$ cat config.mk
export PLATFORM = ihp-sg13g2
export DESIGN_NAME = m_wbarbiter
export DESIGN_NICKNAME = d
export VERILOG_FILES = /design/src/rtl/m_wbarbiter_pkg.sv /design/src/rtl/m_wbarbiter_wbtimeout.sv /design/src/rtl/m_wbarbiter.sv
export SDC_FILE = /design/constraint.sdc
export NUM_CORES = 1
export LEC_CHECK = 0
export BUFFER_PORTS_ARGS = -buffer_cell sg13g2_buf_4
export CORE_UTILIZATION = 30
export CTS_BUF_LIST = sg13g2_buf_4
export DETAILED_ROUTE_END_ITERATION = 16
export PLACE_DENSITY = 0.83
export SLEW_MARGIN = 10
export SYNTH_ARGS = -nofsm -noshare
export SYNTH_HDL_FRONTEND = slang
export SYNTH_SLANG_ARGS = --single-unit
$ cat constraint.sdc
create_clock -name CLK_I -period 1.3 [get_ports CLK_I]
set_clock_uncertainty 0.15 [all_clocks]
set_input_delay 0.26 -clock CLK_I [delete_from_list [all_inputs] [get_ports CLK_I]]
set_output_delay 0.26 -clock CLK_I [all_outputs]
set_load 0.05 [all_outputs]
$ cat src/rtl/m_wbarbiter_pkg.sv
// Shared Wishbone bus dimensions for the two-master arbiter slice.
package m_wbarbiter_pkg;
  localparam int unsigned AW = 32;
  localparam int unsigned DW = 32;
  localparam int unsigned SW = 4;
endpackage

$ cat src/rtl/m_wbarbiter_wbtimeout.sv
// Bus-timeout counter: counts stalled strobe cycles, flags expiry for one cycle.
module m_wbtimeout #(
  parameter int unsigned TOBITS = 4
) (
  input  logic CLK_I,
  input  logic RST_I,
  input  logic clr,
  input  logic inc,
  output logic expired
);
  logic [TOBITS-1:0] r_cnt;

  assign expired = inc && (r_cnt == '1);

  always_ff @(posedge CLK_I) begin
    if (!RST_I || clr || expired) r_cnt <= '0;
    else if (inc)                 r_cnt <= r_cnt + 1'b1;
  end
endmodule

$ cat src/rtl/m_wbarbiter.sv
// Two-master Wishbone arbiter with bus locking, alternating tie-break and
// per-transfer timeout error.
module m_wbarbiter
  import m_wbarbiter_pkg::*;
#(
  parameter int unsigned TOBITS   = 4,
  parameter bit          FIRSTWIN = 1'b0
) (
  input  logic          CLK_I,
  input  logic          RST_I,
  input  logic          m0_CYC_I,
  input  logic          m0_STB_I,
  input  logic          m0_WE_I,
  input  logic [AW-1:0] m0_ADR_I,
  input  logic [DW-1:0] m0_DAT_I,
  input  logic [SW-1:0] m0_SEL_I,
  output logic          m0_ACK_O,
  output logic          m0_ERR_O,
  input  logic          m1_CYC_I,
  input  logic          m1_STB_I,
  input  logic          m1_WE_I,
  input  logic [AW-1:0] m1_ADR_I,
  input  logic [DW-1:0] m1_DAT_I,
  input  logic [SW-1:0] m1_SEL_I,
  output logic          m1_ACK_O,
  output logic          m1_ERR_O,
  output logic          CYC_O,
  output logic          STB_O,
  output logic          WE_O,
  output logic [AW-1:0] ADR_O,
  output logic [DW-1:0] DAT_O,
  output logic [SW-1:0] SEL_O,
  input  logic [DW-1:0] DAT_I,
  input  logic          ACK_I,
  output logic [DW-1:0] mDAT_O,
  output logic [1:0]    grant
);
  typedef enum logic [1:0] {
    IDLE = 2'b00,
    GNT0 = 2'b01,
    GNT1 = 2'b10
  } state_t;

  state_t r_state;
  logic   r_lastsrv;
  logic   w_g0, w_g1, w_inc, w_expired;

  assign w_g0  = (r_state == GNT0);
  assign w_g1  = (r_state == GNT1);
  assign grant = r_state;

  always_ff @(posedge CLK_I) begin
    if (!RST_I) begin
      r_state   <= IDLE;
      r_lastsrv <= ~FIRSTWIN;
    end else begin
      case (r_state)
        IDLE: begin
          if (m0_CYC_I && m1_CYC_I) r_state <= r_lastsrv ? GNT0 : GNT1;
          else if (m0_CYC_I)        r_state <= GNT0;
          else if (m1_CYC_I)        r_state <= GNT1;
        end
        GNT0: if (!m0_CYC_I) begin
          r_lastsrv <= 1'b0;
          r_state   <= m1_CYC_I ? GNT1 : IDLE;
        end
        GNT1: if (!m1_CYC_I) begin
          r_lastsrv <= 1'b1;
          r_state   <= m0_CYC_I ? GNT0 : IDLE;
        end
        default: r_state <= IDLE;
      endcase
    end
  end

  always_comb begin
    CYC_O    = 1'b0;
    STB_O    = 1'b0;
    WE_O     = 1'b0;
    ADR_O    = '0;
    DAT_O    = '0;
    SEL_O    = '0;
    m0_ACK_O = 1'b0;
    m1_ACK_O = 1'b0;
    if (w_g0) begin
      CYC_O    = m0_CYC_I;
      STB_O    = m0_STB_I;
      WE_O     = m0_WE_I;
      ADR_O    = m0_ADR_I;
      DAT_O    = m0_DAT_I;
      SEL_O    = m0_SEL_I;
      m0_ACK_O = ACK_I;
    end else if (w_g1) begin
      CYC_O    = m1_CYC_I;
      STB_O    = m1_STB_I;
      WE_O     = m1_WE_I;
      ADR_O    = m1_ADR_I;
      DAT_O    = m1_DAT_I;
      SEL_O    = m1_SEL_I;
      m1_ACK_O = ACK_I;
    end
  end

  assign mDAT_O = DAT_I;

  // Stall detect is built from master inputs, not the muxed bus, so the
  // error path has no dependence on the output mux; reset masks it too.
  assign w_inc = RST_I && !ACK_I &&
                 ((w_g0 && m0_CYC_I && m0_STB_I) || (w_g1 && m1_CYC_I && m1_STB_I));

  m_wbtimeout #(.TOBITS(TOBITS)) u_timeout (
    .CLK_I  (CLK_I),
    .RST_I  (RST_I),
    .clr    (!w_inc),
    .inc    (w_inc),
    .expired(w_expired)
  );

  assign m0_ERR_O = w_g0 && w_expired;
  assign m1_ERR_O = w_g1 && w_expired;
endmodule

Word level (Yosys, flattened, before mapping)
Index checks and enable logic that the tools add are counted.
{"block": "totals", "elab_cells": 57, "register_bits": 7, "inputBits": 177, "output_inout_bits": 109}
{"block": "op_classes", "n_mux": 27, "n_reduce_logical": 20, "n_addsub": 1, "n_eq_ne": 6}
{"operator": "$mux 32", "n": 4}
{"operator": "$mux 2", "n": 7}
{"operator": "$mux 1", "n": 12}
{"operator": "$logic_and 1x1->1", "n": 10}
{"operator": "$mux 4", "n": 2}
{"operator": "$pmux 2 s3", "n": 1}
{"operator": "$reduce_and 3->1", "n": 2}
{"operator": "$add 4x1->4 const B", "n": 1}
{"operator": "$eq 4x4->1 const B", "n": 1}
{"operator": "$ne 2x2->1 const B", "n": 2}
{"operator": "$ne 4x4->1 const B", "n": 1}
{"operator": "$logic_not 1->1", "n": 3}
{"operator": "$logic_or 1x1->1", "n": 3}
{"operator": "$eq 2x1->1 const B", "n": 1}
{"operator": "$eq 2x2->1 const B", "n": 1}
{"operator": "$logic_not 2->1", "n": 1}
{"operator": "$pmux 1 s2", "n": 1}
{"operator": "$reduce_bool 2->1", "n": 1}

Longest topological paths before layout
Gate-level depths: netlist of run 1.
{"block": "logic_depth", "word_depth": 8, "mapped_depth": 6}

By module
From an unflattened synthesis of run 1, not the netlist that was laid out.
{"block": "unflattened", "hier_cells": 239, "area_unflattened_um2": 2668.2}
{"module": "m_wbarbiter", "seq_area_each_um2": 147.0, "area_per_inst_um2": 2328.9, "instances": 1, "cells_each": 221}
{"module": "m_wbtimeout", "seq_area_each_um2": 196.0, "area_per_inst_um2": 339.3, "instances": 1, "cells_each": 18}

Worst setup path before layout of run 1
Ideal clock, no wire load.
{"block": "synth_path", "path_kind": "reg2out", "startpoint": "register r_state[1] (netlist: grant[1])", "endpoint": "output m0_ERR_O", "arrival_ns": 1.392, "path_buffers": 1, "required_ns": 0.890, "path_stages_with_launch": 5, "slack_ns": -0.502, "path_cell_list": "dfrbpq_1 -> buf_8 -> nand3_1 -> mux2_2 -> nor4_1"}
{"block": "synth_between", "elab_chain_cells": 7}
{"element": "start: declaration", "line_no": "m_wbarbiter.sv:44", "rtl": "state_t r_state;"}
{"element": "start signal: assignment", "line_no": "m_wbarbiter.sv:59", "rtl": "if (m0_CYC_I && m1_CYC_I) r_state <= r_lastsrv ? GNT0 : GNT1;"}
{"element": "start signal: assignment", "line_no": "m_wbarbiter.sv:65", "rtl": "r_state <= m1_CYC_I ? GNT1 : IDLE;"}
{"element": "start signal: assignment", "line_no": "m_wbarbiter.sv:69", "rtl": "r_state <= m0_CYC_I ? GNT0 : IDLE;"}
{"element": "$eq 2x1->1 / $eq 2x2->1 (equally long branches)", "line_no": "m_wbarbiter.sv:48, m_wbarbiter.sv:49"}
{"element": "$logic_and 1x1->1 (2 in a row)", "line_no": "m_wbarbiter.sv:109", "rtl": "((w_g0 && m0_CYC_I && m0_STB_I) || (w_g1 && m1_CYC_I && m1_STB_I));"}
{"element": "$logic_or 1x1->1", "line_no": "m_wbarbiter.sv:109"}
{"element": "$logic_and 1x1->1", "line_no": "m_wbarbiter.sv:108", "rtl": "assign w_inc = RST_I && !ACK_I &&"}
{"element": "$logic_and 1x1->1", "line_no": "m_wbarbiter_wbtimeout.sv:13", "rtl": "assign expired = inc && (r_cnt == '1);"}
{"element": "$logic_and 1x1->1 *", "line_no": "m_wbarbiter.sv:119", "rtl": "assign m0_ERR_O = w_g0 && w_expired;"}
{"element": "end: declaration", "line_no": "m_wbarbiter.sv:18", "rtl": "output logic m0_ERR_O,"}
Mark *: on every way between the ends. The rest lies on a longest branch, timed or not.

Worst setup path after layout of run 1
{"block": "layout_path", "startpoint": "register r_state[0] (netlist: grant[0])", "endpoint": "output DAT_O[13]"}
{"block": "layout_between", "elab_chain_cells": 3}
{"element": "$eq 2x2->1", "line_no": "m_wbarbiter.sv:49", "rtl": "assign w_g1 = (r_state == GNT1);"}
{"element": "$mux 32", "line_no": "m_wbarbiter.sv:93", "rtl": "end else if (w_g1) begin"}
{"element": "$mux 32 *", "line_no": "m_wbarbiter.sv:85", "rtl": "if (w_g0) begin"}
{"element": "end: declaration", "line_no": "m_wbarbiter.sv:31", "rtl": "output logic [DW-1:0] DAT_O,"}
Marked as above.

==> reports/qor.yml, run 1 <==
pwr:
  p_clk_share_pct: 8.2
  switchingPower_mw: 0.625
  internal_power_mw: 1.04
  powerDensity_mw_per_mm2: 242
  peakVddDrop_v: 0.00388
  swShare_pct: 37.4
  finalPower_mw: 1.67
  seqPwrFrac_pct: 18.0
  power_leakage_nw: 195
  comb_power_share_pct: 73.9
sta:
  slew_headroom_pct: 92.6
  rsz0062_at_grt: "true"
  setup-violations-final: 74
  min_period_ns: 1.52
  tightest_slew_ns: 0.185
  finalMaxSlewViolations: 0
  max_freq_mhz: 659
  fin_hold_ws_ns: 0.101
  drv_fanout: 0
  fin_crit_sh_pct: 117
  finalHoldViolCount: 0
  setup_ws_ns: -0.217
min_path:
  hp-class: "primary input to flip-flop"
  holdPathEnd: "r_lastsrv"
  min_from: "RST_I"
  min_path_cells: 2
floorplanning:
  die_area_sq_mm: 0.0160
  initial_utilization_pct: 31.8
  core_sq_mm: 0.00793
  nWellTaps: 0
  die_h_um: 127
  pin_count: 286
  rows: 23
  die_x_um: 127
worst_setup_path:
  endpoint_kind: "output port"
  r2r_start: "grant[1]"
  required_ns: 0.89
  reg2reg_slack_ns: 0.27
  worstSetupPathType: "flip-flop to output port"
  r2r_end: "u_timeout.r_cnt[3]"
  critPathLaunchType: "flip-flop"
  cp.arrival_ns: 1.11
  reg2reg_depth: 5
  crit_path_max_fanout: 6
status:
  outcome: "finished with violations"
  failed_checks: "setup timing"
routing:
  drc_errors: 0
  ant_nets: 0
  initialDrtViolationCount: 300
  via_count: 2715
  dr.pass1.iters: 5
  viasPerCell: 5.89
  top_layer: "Metal5"
  wl_mm: 17.5
  wl_per_cell_um: 37.9
  drt-metal2-wl_mm: 8.76
  wl_metal4_mm: 1.59
  wl_metal3_mm: 7.13
run:
  max-cap-violations: 0
clock_tree:
  clk-insertion-delay-late_ns: 0.16
  cts.htree.levels: 1
  cts_max_path_buffers: 2
  cts_root_buffer: "buf_4"
  tritoncts: "built"
  cts_sinks: 7
  path_clk_slew_ns: 0.03
  numCtsBuffers: 3
yosys:
  avgSynthCellArea_sq_um: 10.7
  synth-warning-count: 1
  synth.top_cells.by_area: "a22oi_1 (30%), buf_8 (16%), inv_1 (16%)"
  ys.flop_type: "dfrbpq_1"
  synth_compound_area_share_pct: 32.3
  synth_area_sq_mm: 0.00252
  yosys.area.top_type: "a22oi_1"
  synth_xor_area_share_pct: 1.73
  synth_top_area_share_pct: 30.2
  synth_cell_type_count: 25
  syn_inst: 236
  synthSimpleGateAreaFrac_pct: 9.95
  yosys_area_sq_mm: 0.00252
  synth_comb_area_leader: "buffers and inverters"
  ys_ff_latch: 7
  ys_seq_area_share_pct: 13.6
  synthMuxAreaShare_pct: 0.793
placement:
  gp_congestion: 0.540
  dpl.hpwl_mm: 12.1
  dpl_cell_area_sq_mm: 0.00565
  io_buffer_count: 221
global_route:
  grt_pass1_vias: 2491
  overflow: 0
  grt_usage_pct: 12.9
  antenna_found_initial: 0
  grt_max_degree: 9
  grt_pass1_wl_mm: 21.9
final_layout:
  antenna_cells: 0
  drive_gt1_share_pct: 71.8
  syn_to_final_growth_pct: 174
  fill_cells: 241
  fin_nets: 639
  postLayoutCoreUtil_pct: 87.2
  final_area_sq_mm: 0.00691
through the flow:
stage / TNS (ns) / setup WS, ns / cells
6_report: -9.04 / -0.217 / 461
5_1_grt: -12.96 / -0.269 / 461
4_1_cts: -6.90 / -0.143 / 454
3_5_place_dp: -0.326 / -0.0341 / 443
3_3_place_gp: 0 / 0.00761 / 443
2_1_floorplan: -0.279 / -0.149 / 242
cells in the mapped netlist (2+ instances only):
| library cell | instances |
|---|---|
| a21oi_1 | 2 |
| a22oi_1 | 70 |
| and2_1 | 2 |
| and3_1 | 2 |
| buf_1 | 32 |
| buf_8 | 17 |
| dfrbpq_1 | 7 |
| inv_1 | 72 |
| nand2_1 | 3 |
| nand2b_1 | 2 |
| nand3_1 | 2 |
| nand3b_1 | 2 |
| nor2b_1 | 3 |
| nor3_1 | 4 |
| nor4_1 | 2 |
| o21ai_1 | 4 |
| xor2_1 | 2 |
area by class of cell:
cell class	count	area (sq um)	area share, %
clock buffer	3	43.5	0.630
tie	7	50.8	0.735
timing repair buffer	265	4790	69.3
inverter	72	517	7.48
multi-input combinational	106	1160	16.8
clock inverter	1	5.44	0.0788
sequential	7	347	5.01
what timing repair did:
item / in CTS / in global routing
hold buffers: 0 / 0
pin swaps: 63 / 19
setup endpoints to repair: 75 / 74
setup buffers: 7 / 8
gates resized for setup: 110 / 12
gates cloned: 0 / 0
power by group through the flow:
stage,clock network [mW],logic (mW),registers (mW)
after floorplan,0,0.582,0.308
after global routing,0.151,1.27,0.300
after global placement,0,0.923,0.301
after CTS,0.141,1.16,0.300
after detailed placement,0,0.936,0.302
final,0.136,1.23,0.300
registers in the layout, summed over array words and instances (netlist names):
name,cells
u_timeout.r_cnt,4
r_lastsrv,1
grant,2
placed cells by master, fill, tap and decap left out, drive strengths merged:
cell and count:
nand4 1, nor3 4, and2 2, a22oi 70, xor2 2, a21oi 2
nand3b 2, dfrbpq 7, or2 2, inv 73, buf 268, o21ai 4
nand3 2, nand2b 2, nor2 1, xnor2 1, tiehi 7, mux2 1
nor4 2, nor2b 3, nand2 3, and3 2
worst max-delay path by stage:
stage	to	slack (ns)	start
3_3_place_gp	ADR_O[31]	0.008	grant[0]
2_1_floorplan	m0_ERR_O	-0.15	grant[1]
4_1_cts	m1_ERR_O	-0.14	grant[1]
5_1_grt	DAT_O[13]	-0.27	grant[0]
6_report	DAT_O[13]	-0.22	grant[0]
3_5_place_dp	DAT_O[0]	-0.03	grant[1]
kinds of logic after synthesis:
family          Yosys count
compound gates           76
mux                       1
simple gates             26
xor+xnor                  3
buf+inv                 122
other cells               1
flops                     7
metal layers:
metal | GRT usage [%] | up-vias
Metal1 | - | 1203
Metal2 | 34.3 | 1326
Metal3 | 18.6 | 184
Metal4 | 0.772 | 2
Metal5 | 0 | -
worst max-delay path, stage by stage, from the launching register on:
cell and delay, ns:
dfrbpq_2 0.20, nor2b_2 0.19, buf_8 0.13, buf_1 0.09, buf_1 0.09, a22oi_1 0.10, inv_2 0.06, buf_8 0.09
Power figures use the tool's default switching activity.
==> run 2, diff against run 1 <==
--- a/config.mk
+++ b/config.mk
@@ -10,6 +10,7 @@
 export CTS_BUF_LIST = sg13g2_buf_4
 export DETAILED_ROUTE_END_ITERATION = 16
 export PLACE_DENSITY = 0.83
+export SETUP_SLACK_MARGIN = 0.05
 export SLEW_MARGIN = 10
 export SYNTH_ARGS = -nofsm -noshare
 export SYNTH_HDL_FRONTEND = slang
==> run 2 against run 1 <==
The run still ends with setup timing unresolved. Via count decreased by 6.0%. Sequential share of layout area barely moved. Die area unchanged. Fmax up 2.8%. Non-clock buffer count increased by 5. Power rose by 0.20%. Largest power group unchanged.
==> reports/qor.yml, run 2 (same netlist as run 1, synthesis figures left out) <==
floorplanning:
  nWellTaps: 0  # unchanged
  pin_count: 286  # unchanged
  die_h_um: 127  # unchanged
  initial_utilization_pct: 31.8  # unchanged
  die_area_sq_mm: 0.0160  # unchanged
  die_x_um: 127  # unchanged
  rows: 23  # unchanged
  core_sq_mm: 0.00793  # unchanged
sta:
  max_freq_mhz: 678  # was 659 MHz
  setup-violations-final: 74  # unchanged
  finalMaxSlewViolations: 0  # unchanged
  setup_ws_ns: -0.175  # was -0.217 ns
  min_period_ns: 1.48  # was 1.52 ns
  slew_headroom_pct: 91.6  # was 92.6%
  finalHoldViolCount: 0  # unchanged
  rsz0062_at_grt: "true"  # unchanged
  fin_crit_sh_pct: 113  # was 117%
  fin_hold_ws_ns: 0.0982  # was 0.101 ns
  tightest_slew_ns: 0.210  # was 0.185 ns
  drv_fanout: 0  # unchanged
min_path:
  min_from: "RST_I"  # unchanged
  hp-class: "primary input to flip-flop"  # unchanged
final_layout:
  multi_input_area_sq_mm: 0.00116  # about the same
  drive_gt1_share_pct: 73.0  # was 71.8%
  final_area_sq_mm: 0.00696  # was 0.00691 sq mm
  top_register: "u_timeout.r_cnt"  # unchanged
  syn_to_final_growth_pct: 176  # was 174%
  seq_area_sq_um: 347  # unchanged
  fill_cells: 237  # was 241
  fin_nets: 644  # was 639
  layout_commonest_cell: "buf_4"  # unchanged
  final_cell_mix: "buf_4 (150), buf_8 (93), a22oi_1 (70), inv_2 (70), buf_1 (13)"  # was buf_4 (151), buf_8 (93), a22oi_1 (70), inv_2 (69), buf_1 (15)
  antenna_cells: 0  # unchanged
  largest_reg_flops: 4  # unchanged
routing:
  wl_mm: 15.4  # was 17.5 mm
  wl_per_cell_um: 33.1  # was 37.9 um
  viasPerCell: 5.47  # was 5.89
  top_layer: "Metal5"  # unchanged
  ant_nets: 0  # unchanged
  via_count: 2551  # was 2715
  wl_metal4_um: 518  # was 1.59 mm
  drc_errors: 0  # unchanged
  initialDrtViolationCount: 194  # was 300
  drt-metal2-wl_mm: 8.40  # was 8.76 mm
  dr.pass1.iters: 4  # was 5
  wl_metal3_mm: 6.49  # was 7.13 mm
placement:
  gp_congestion: 0.543  # was 0.540
  dp_slack_ns: -0.0488  # was -0.0341 ns
  dpl_cell_area_sq_mm: 0.00569  # was 0.00565 sq mm
  dpl.hpwl_mm: 11.7  # was 12.1 mm
  io_buffer_count: 221  # unchanged
worst_setup_path:
  endpoint_kind: "output port"  # unchanged
  required_ns: 0.89  # about the same
  worstSetupPathType: "flip-flop to output port"  # unchanged
  critPathLaunchType: "flip-flop"  # unchanged
  crit_path_max_fanout: 7  # was 6
  critPathLaunch: "grant[0]"  # unchanged
  cp.arrival_ns: 1.07  # was 1.11 ns
  r2r_start: "grant[0]"  # was grant[1]
global_route:
  grt_usage_pct: 12.3  # was 12.9%
  grt_max_degree: 9  # unchanged
  overflow: 0  # unchanged
  grt_pass1_wl_mm: 21.1  # was 21.9 mm
  grt_pass1_vias: 2522  # was 2491
  antenna_found_initial: 0  # unchanged
clock_tree:
  cts_root_buffer: "buf_4"  # unchanged
  path_clk_slew_ns: 0.04  # was 0.03 ns
  tritoncts: "built"  # unchanged
  cts_hold_buf: 0  # unchanged
  cts_sinks: 7  # unchanged
  numCtsBuffers: 3  # unchanged
  clk-insertion-delay-late_ns: 0.17  # was 0.16 ns
  cts_max_path_buffers: 2  # unchanged
  cts.htree.levels: 1  # unchanged
pwr:
  powerDensity_mw_per_mm2: 240  # was 242 mW/mm^2
  power_leakage_nw: 193  # was 195 nW
  finalPower_mw: 1.67  # about the same
  peakVddDrop_v: 0.00556  # was 0.00388 V
run:
  max-cap-violations: 0  # unchanged
status:
  outcome: "finished with violations"  # unchanged
  failed_checks: "setup timing"  # unchanged
-- run 2: changes by cell type in the layout (fill, tap and decap cells not counted), sizes merged --
| cell | delta |
|---|---|
| buf | +5 |
-- run 2: critical path, stage by stage, from the launching register on --
cell      delay (ns)
dfrbpq_2        0.21
nor2b_2         0.20
buf_8           0.14
buf_2           0.09
buf_8           0.07
a22oi_1         0.06
inv_2           0.04
buf_8           0.09
-- run 2: stage by stage --
stage,TNS [ns],util [%],cells
CTS,-6.68,85.9,461
detailed placement,-1.01,71.7,445
finish,-8.89,87.8,466
global placement,-0.614,71.7,445
global route,-11.89,87.8,466
floorplan,-0.279,-,242
-- run 2: path summary, 6_finish.rpt --
check | cells past startpoint | endpoint | slack (ns)
setup / recovery | 7 | DAT_O[18] | -0.18
setup reg to reg | 5 | u_timeout.r_cnt[3] | 0.17
hold reg to reg | 1 | u_timeout.r_cnt[0] | 0.18
hold / removal | 2 | r_lastsrv | 0.1
-- run 2: cell type report --
class | count | share of cell area (%)
inverters | 72 | 7.46
flip-flops and latches | 7 | 4.98
clock buffers | 3 | 0.626
clock inverters | 1 | 0.0782
repair buffers | 270 | 69.4
multi-input cells | 106 | 16.7
tie cells | 7 | 0.730
-- run 2: what timing repair did --
item,in CTS,in global routing
setup buffers,12,5
endpoints found under the setup margin,74,75
pin swaps,55,45
gates resized for setup,109,12
-- run 2: power breakdown --
part           internal (mW)  total (mW)  switching (mW)
sequential             0.296       0.300         0.00415
clock                 0.0867       0.147          0.0600
combinational          0.672        1.23           0.554
-- run 2: per-layer routing --
layer   vias up  GRT usage [%]
Metal5        -              0
Metal4        2          0.327
Metal3      121           18.0
Metal2     1213           32.4
Metal1     1215              -
==> run 3, diff against run 2 <==
--- a/config.mk
+++ b/config.mk
@@ -5,13 +5,13 @@
 export SDC_FILE = /design/constraint.sdc
 export NUM_CORES = 1
 export LEC_CHECK = 0
-export BUFFER_PORTS_ARGS = -buffer_cell sg13g2_buf_4
-export CORE_UTILIZATION = 30
+export CORE_UTILIZATION = 25
 export CTS_BUF_LIST = sg13g2_buf_4
 export DETAILED_ROUTE_END_ITERATION = 16
-export PLACE_DENSITY = 0.83
+export DONT_BUFFER_PORTS = 1
 export SETUP_SLACK_MARGIN = 0.05
 export SLEW_MARGIN = 10
 export SYNTH_ARGS = -nofsm -noshare
 export SYNTH_HDL_FRONTEND = slang
+export SYNTH_HIERARCHICAL = 1
 export SYNTH_SLANG_ARGS = --single-unit
==> run 3 against run 2 <==
The run still ends with setup timing unresolved. Sequential share of layout area grew 4.3 points. Sequential cell count is the same. Count of clock-buffer cells in the layout is the same. Synthesized cell count grew 1.3%. Synthesized area grew 6.0%. Wire length shrank 38%. Highest routed layer is now Metal4. Largest power group unchanged. Critical path depth is the same. Register-to-register slack lost 0.11 ns. Final area shrank 46%. Global-route usage shrank 5.9 points.
==> reports/qor.yml, run 3 <==
global_route:
  grt_use_metal3_pct: 10.2  # was 18.0%
  grtUsagemetal4_pct: 0.291  # was 0.327%
  antenna_found_initial: 0  # unchanged
  grt.metal2_usage_pct: 15.4  # was 32.4%
  overflow: 0  # unchanged
  grt_pass1_wl_mm: 13.6  # was 21.1 mm
  grt-busiest-layer: "Metal2"  # unchanged
  grt_max_degree: 9  # unchanged
  grt_usage_pct: 6.30  # was 12.3%
  grt_pass1_vias: 1688  # was 2522
clock_tree:
  cts_hold_buf: 0  # unchanged
  path_clk_slew_ns: 0.04  # about the same
  tritoncts: "built"  # unchanged
  clk-insertion-delay-late_ns: 0.17  # about the same
  numCtsBuffers: 3  # unchanged
  cts.htree.levels: 1  # unchanged
  cts_max_path_buffers: 2  # unchanged
  cts_root_buffer: "buf_4"  # unchanged
  cts_sinks: 7  # unchanged
yosys:
  synth_top_area_share_pct: 28.5  # was 30.2%
  ys.flop_type: "dfrbpq_1"  # unchanged
  ys_ff_latch: 7  # unchanged
  synth.top_cells.by_area: "a22oi_1 (28%), inv_1 (14%), dfrbpq_1 (13%)"  # was a22oi_1 (30%), buf_8 (16%), inv_1 (16%)
  syn_inst: 239  # was 236
  yosys.area.top_type: "a22oi_1"  # unchanged
  ys_seq_area_share_pct: 12.9  # was 13.6%
  synth-warning-count: 4  # was 1
  synth_area_sq_mm: 0.00267  # was 0.00252 sq mm
  avgSynthCellArea_sq_um: 11.2  # was 10.7 sq um
  synthMostInstantiatedCell: "inv_1"  # unchanged
  yosys-top-cells-count: "inv_1 (71), a22oi_1 (70), buf_1 (32)"  # was inv_1 (72), a22oi_1 (70), buf_1 (32)
  synth_cell_type_count: 24  # was 25
final_layout:
  drive_gt1_share_pct: 53.6  # was 73.0%
  fin_cells: 263  # was 466
  final_area_sq_mm: 0.00374  # was 0.00696 sq mm
  layout_commonest_cell: "a22oi_1"  # was buf_4
  final_cell_mix: "a22oi_1 (70), inv_2 (66), buf_16 (20), buf_8 (19), buf_1 (14)"  # was buf_4 (150), buf_8 (93), a22oi_1 (70), inv_2 (70), buf_1 (13)
  postLayoutCoreUtil_pct: 37.1  # was 87.8%
  antenna_cells: 0  # unchanged
  syn_to_final_growth_pct: 40.1  # was 176%
  fin_nets: 441  # was 644
  top_register: "u_timeout/r_cnt"  # was u_timeout.r_cnt
  largest_reg_flops: 4  # unchanged
sta:
  fin_crit_sh_pct: 123  # was 113%
  max_freq_mhz: 627  # was 678 MHz
  finalHoldViolCount: 0  # unchanged
  fin_tns_setup_ns: -14.37  # was -8.89 ns
  drv_fanout: 0  # unchanged
  setup_ws_ns: -0.295  # was -0.175 ns
  fin_hold_ws_ns: 0.0129  # was 0.0982 ns
  min_period_ns: 1.60  # was 1.48 ns
  rsz0062_at_grt: "true"  # unchanged
  setup-violations-final: 74  # unchanged
  finalMaxSlewViolations: 0  # unchanged
  slew_headroom_pct: 92.8  # was 91.6%
  tightest_slew_ns: 0.181  # was 0.210 ns
worst_setup_path:
  required_ns: 0.89  # about the same
  cp.arrival_ns: 1.19  # was 1.07 ns
  critPathLaunchType: "flip-flop"  # unchanged
  worstSetupPathType: "flip-flop to output port"  # unchanged
  endpoint_kind: "output port"  # unchanged
  crit_path_max_fanout: 5  # was 7
routing:
  initialDrtViolationCount: 63  # was 194
  ant_nets: 0  # unchanged
  wl_per_cell_um: 36.2  # was 33.1 um
  drc_errors: 0  # unchanged
  dr.pass1.iters: 4  # unchanged
  wl_mm: 9.52  # was 15.4 mm
  viasPerCell: 6.28  # was 5.47
  via_count: 1651  # was 2551
placement:
  io_buffer_count: 0  # was 221
  dp_slack_ns: -0.252  # was -0.0488 ns
  placedCellCount: 227  # was 445
  dpl_cell_area_sq_mm: 0.00277  # was 0.00569 sq mm
  dpl.hpwl_mm: 7.97  # was 11.7 mm
  gp_congestion: 0.640  # was 0.543
run:
  max-cap-violations: 0  # unchanged
min_path:
  hp-class: "primary input to flip-flop"  # unchanged
floorplanning:
  initial_utilization_pct: 26.5  # was 31.8%
  nWellTaps: 0  # unchanged
  die_h_um: 138  # was 127 um
  rows: 26  # was 23
  die_x_um: 138  # was 127 um
  core_sq_mm: 0.0101  # was 0.00793 sq mm
  pin_count: 286  # unchanged
  die_area_sq_mm: 0.0191  # was 0.0160 sq mm
pwr:
  finalPower_mw: 1.21  # was 1.67 mW
  power_leakage_nw: 447  # was 193 nW
  powerDensity_mw_per_mm2: 322  # was 240 mW/mm^2
  peakVddDrop_v: 0.00361  # was 0.00556 V
status:
  outcome: "finished with violations"  # unchanged
  failed_checks: "setup timing"  # unchanged
[run 3: cell count changes after synthesis, sizes merged, moves of 2 or more]
cell    previous run  this run
and2               2         5
nor4               2         0
nor3               4         0
nand2              3         5
nand3b             2         0
a21o               0         2
nor2               1         4
and3               2         0
a21oi              2         4
[run 3: path summary, 6_finish.rpt]
kind                       from            endpoint  slack [ns]  cells after the start
min reg2reg  u_timeout/r_cnt[2]  u_timeout/r_cnt[2]        0.20                      2
max                    grant[0]            m1_ERR_O       -0.30                      7
max reg2reg            grant[1]  u_timeout/r_cnt[1]        0.06                      8
min                       RST_I           r_lastsrv        0.01                      1
[run 3: repair_timing]
action | 4_1_cts | 5_1_grt
setup endpoints to repair | 77 | 80
setup buffers | 31 | 17
pin swaps | 15 | 35
resized for setup | 25 | 57
[run 3: layer usage]
| metal | wire, um | up-vias |
|---|---|---|
| Metal4 | 165 | 0 |
| Metal3 | 4450 | 50 |
| Metal5 | 0 | - |
| Metal2 | 4910 | 796 |
| Metal1 | - | 805 |
[run 3: logic make-up (layout without fill, tap and decap cells)]
logic type / Yosys count / in the layout / synth area share (%)
compound gates: 79 / 79 / 31.8
xor+xnor: 4 / 4 / 2.18
buf+inv: 120 / 139 / 43.6
flops: 7 / 7 / 12.9
other cells: 2 / 7 / 0.544
simple gates: 27 / 27 / 9.04
[run 3: layout make-up]
| type | count | area [sq um] |
|---|---|---|
| timing repair buffer | 64 | 1570 |
| fill | 639 | 6350 |
| tie | 7 | 50.8 |
| inverter | 71 | 533 |
| multi-input combinational | 110 | 1190 |
| clock buffer | 3 | 43.5 |
| sequential | 7 | 347 |
| clock inverter | 1 | 5.44 |
[run 3: worst max-delay path, stage by stage (launching register included)]
cell	delay, ns
dfrbpq_2	0.19
buf_8	0.08
nor2b_2	0.06
nand3_1	0.14
a21oi_2	0.10
and4_1	0.16
and2_1	0.10
and2_2	0.18
[run 3: report_power, final]
group | switching, mW | internal [mW]
logic | 0.458 | 0.301
clock network | 0.0588 | 0.0867
registers | 0.00379 | 0.297
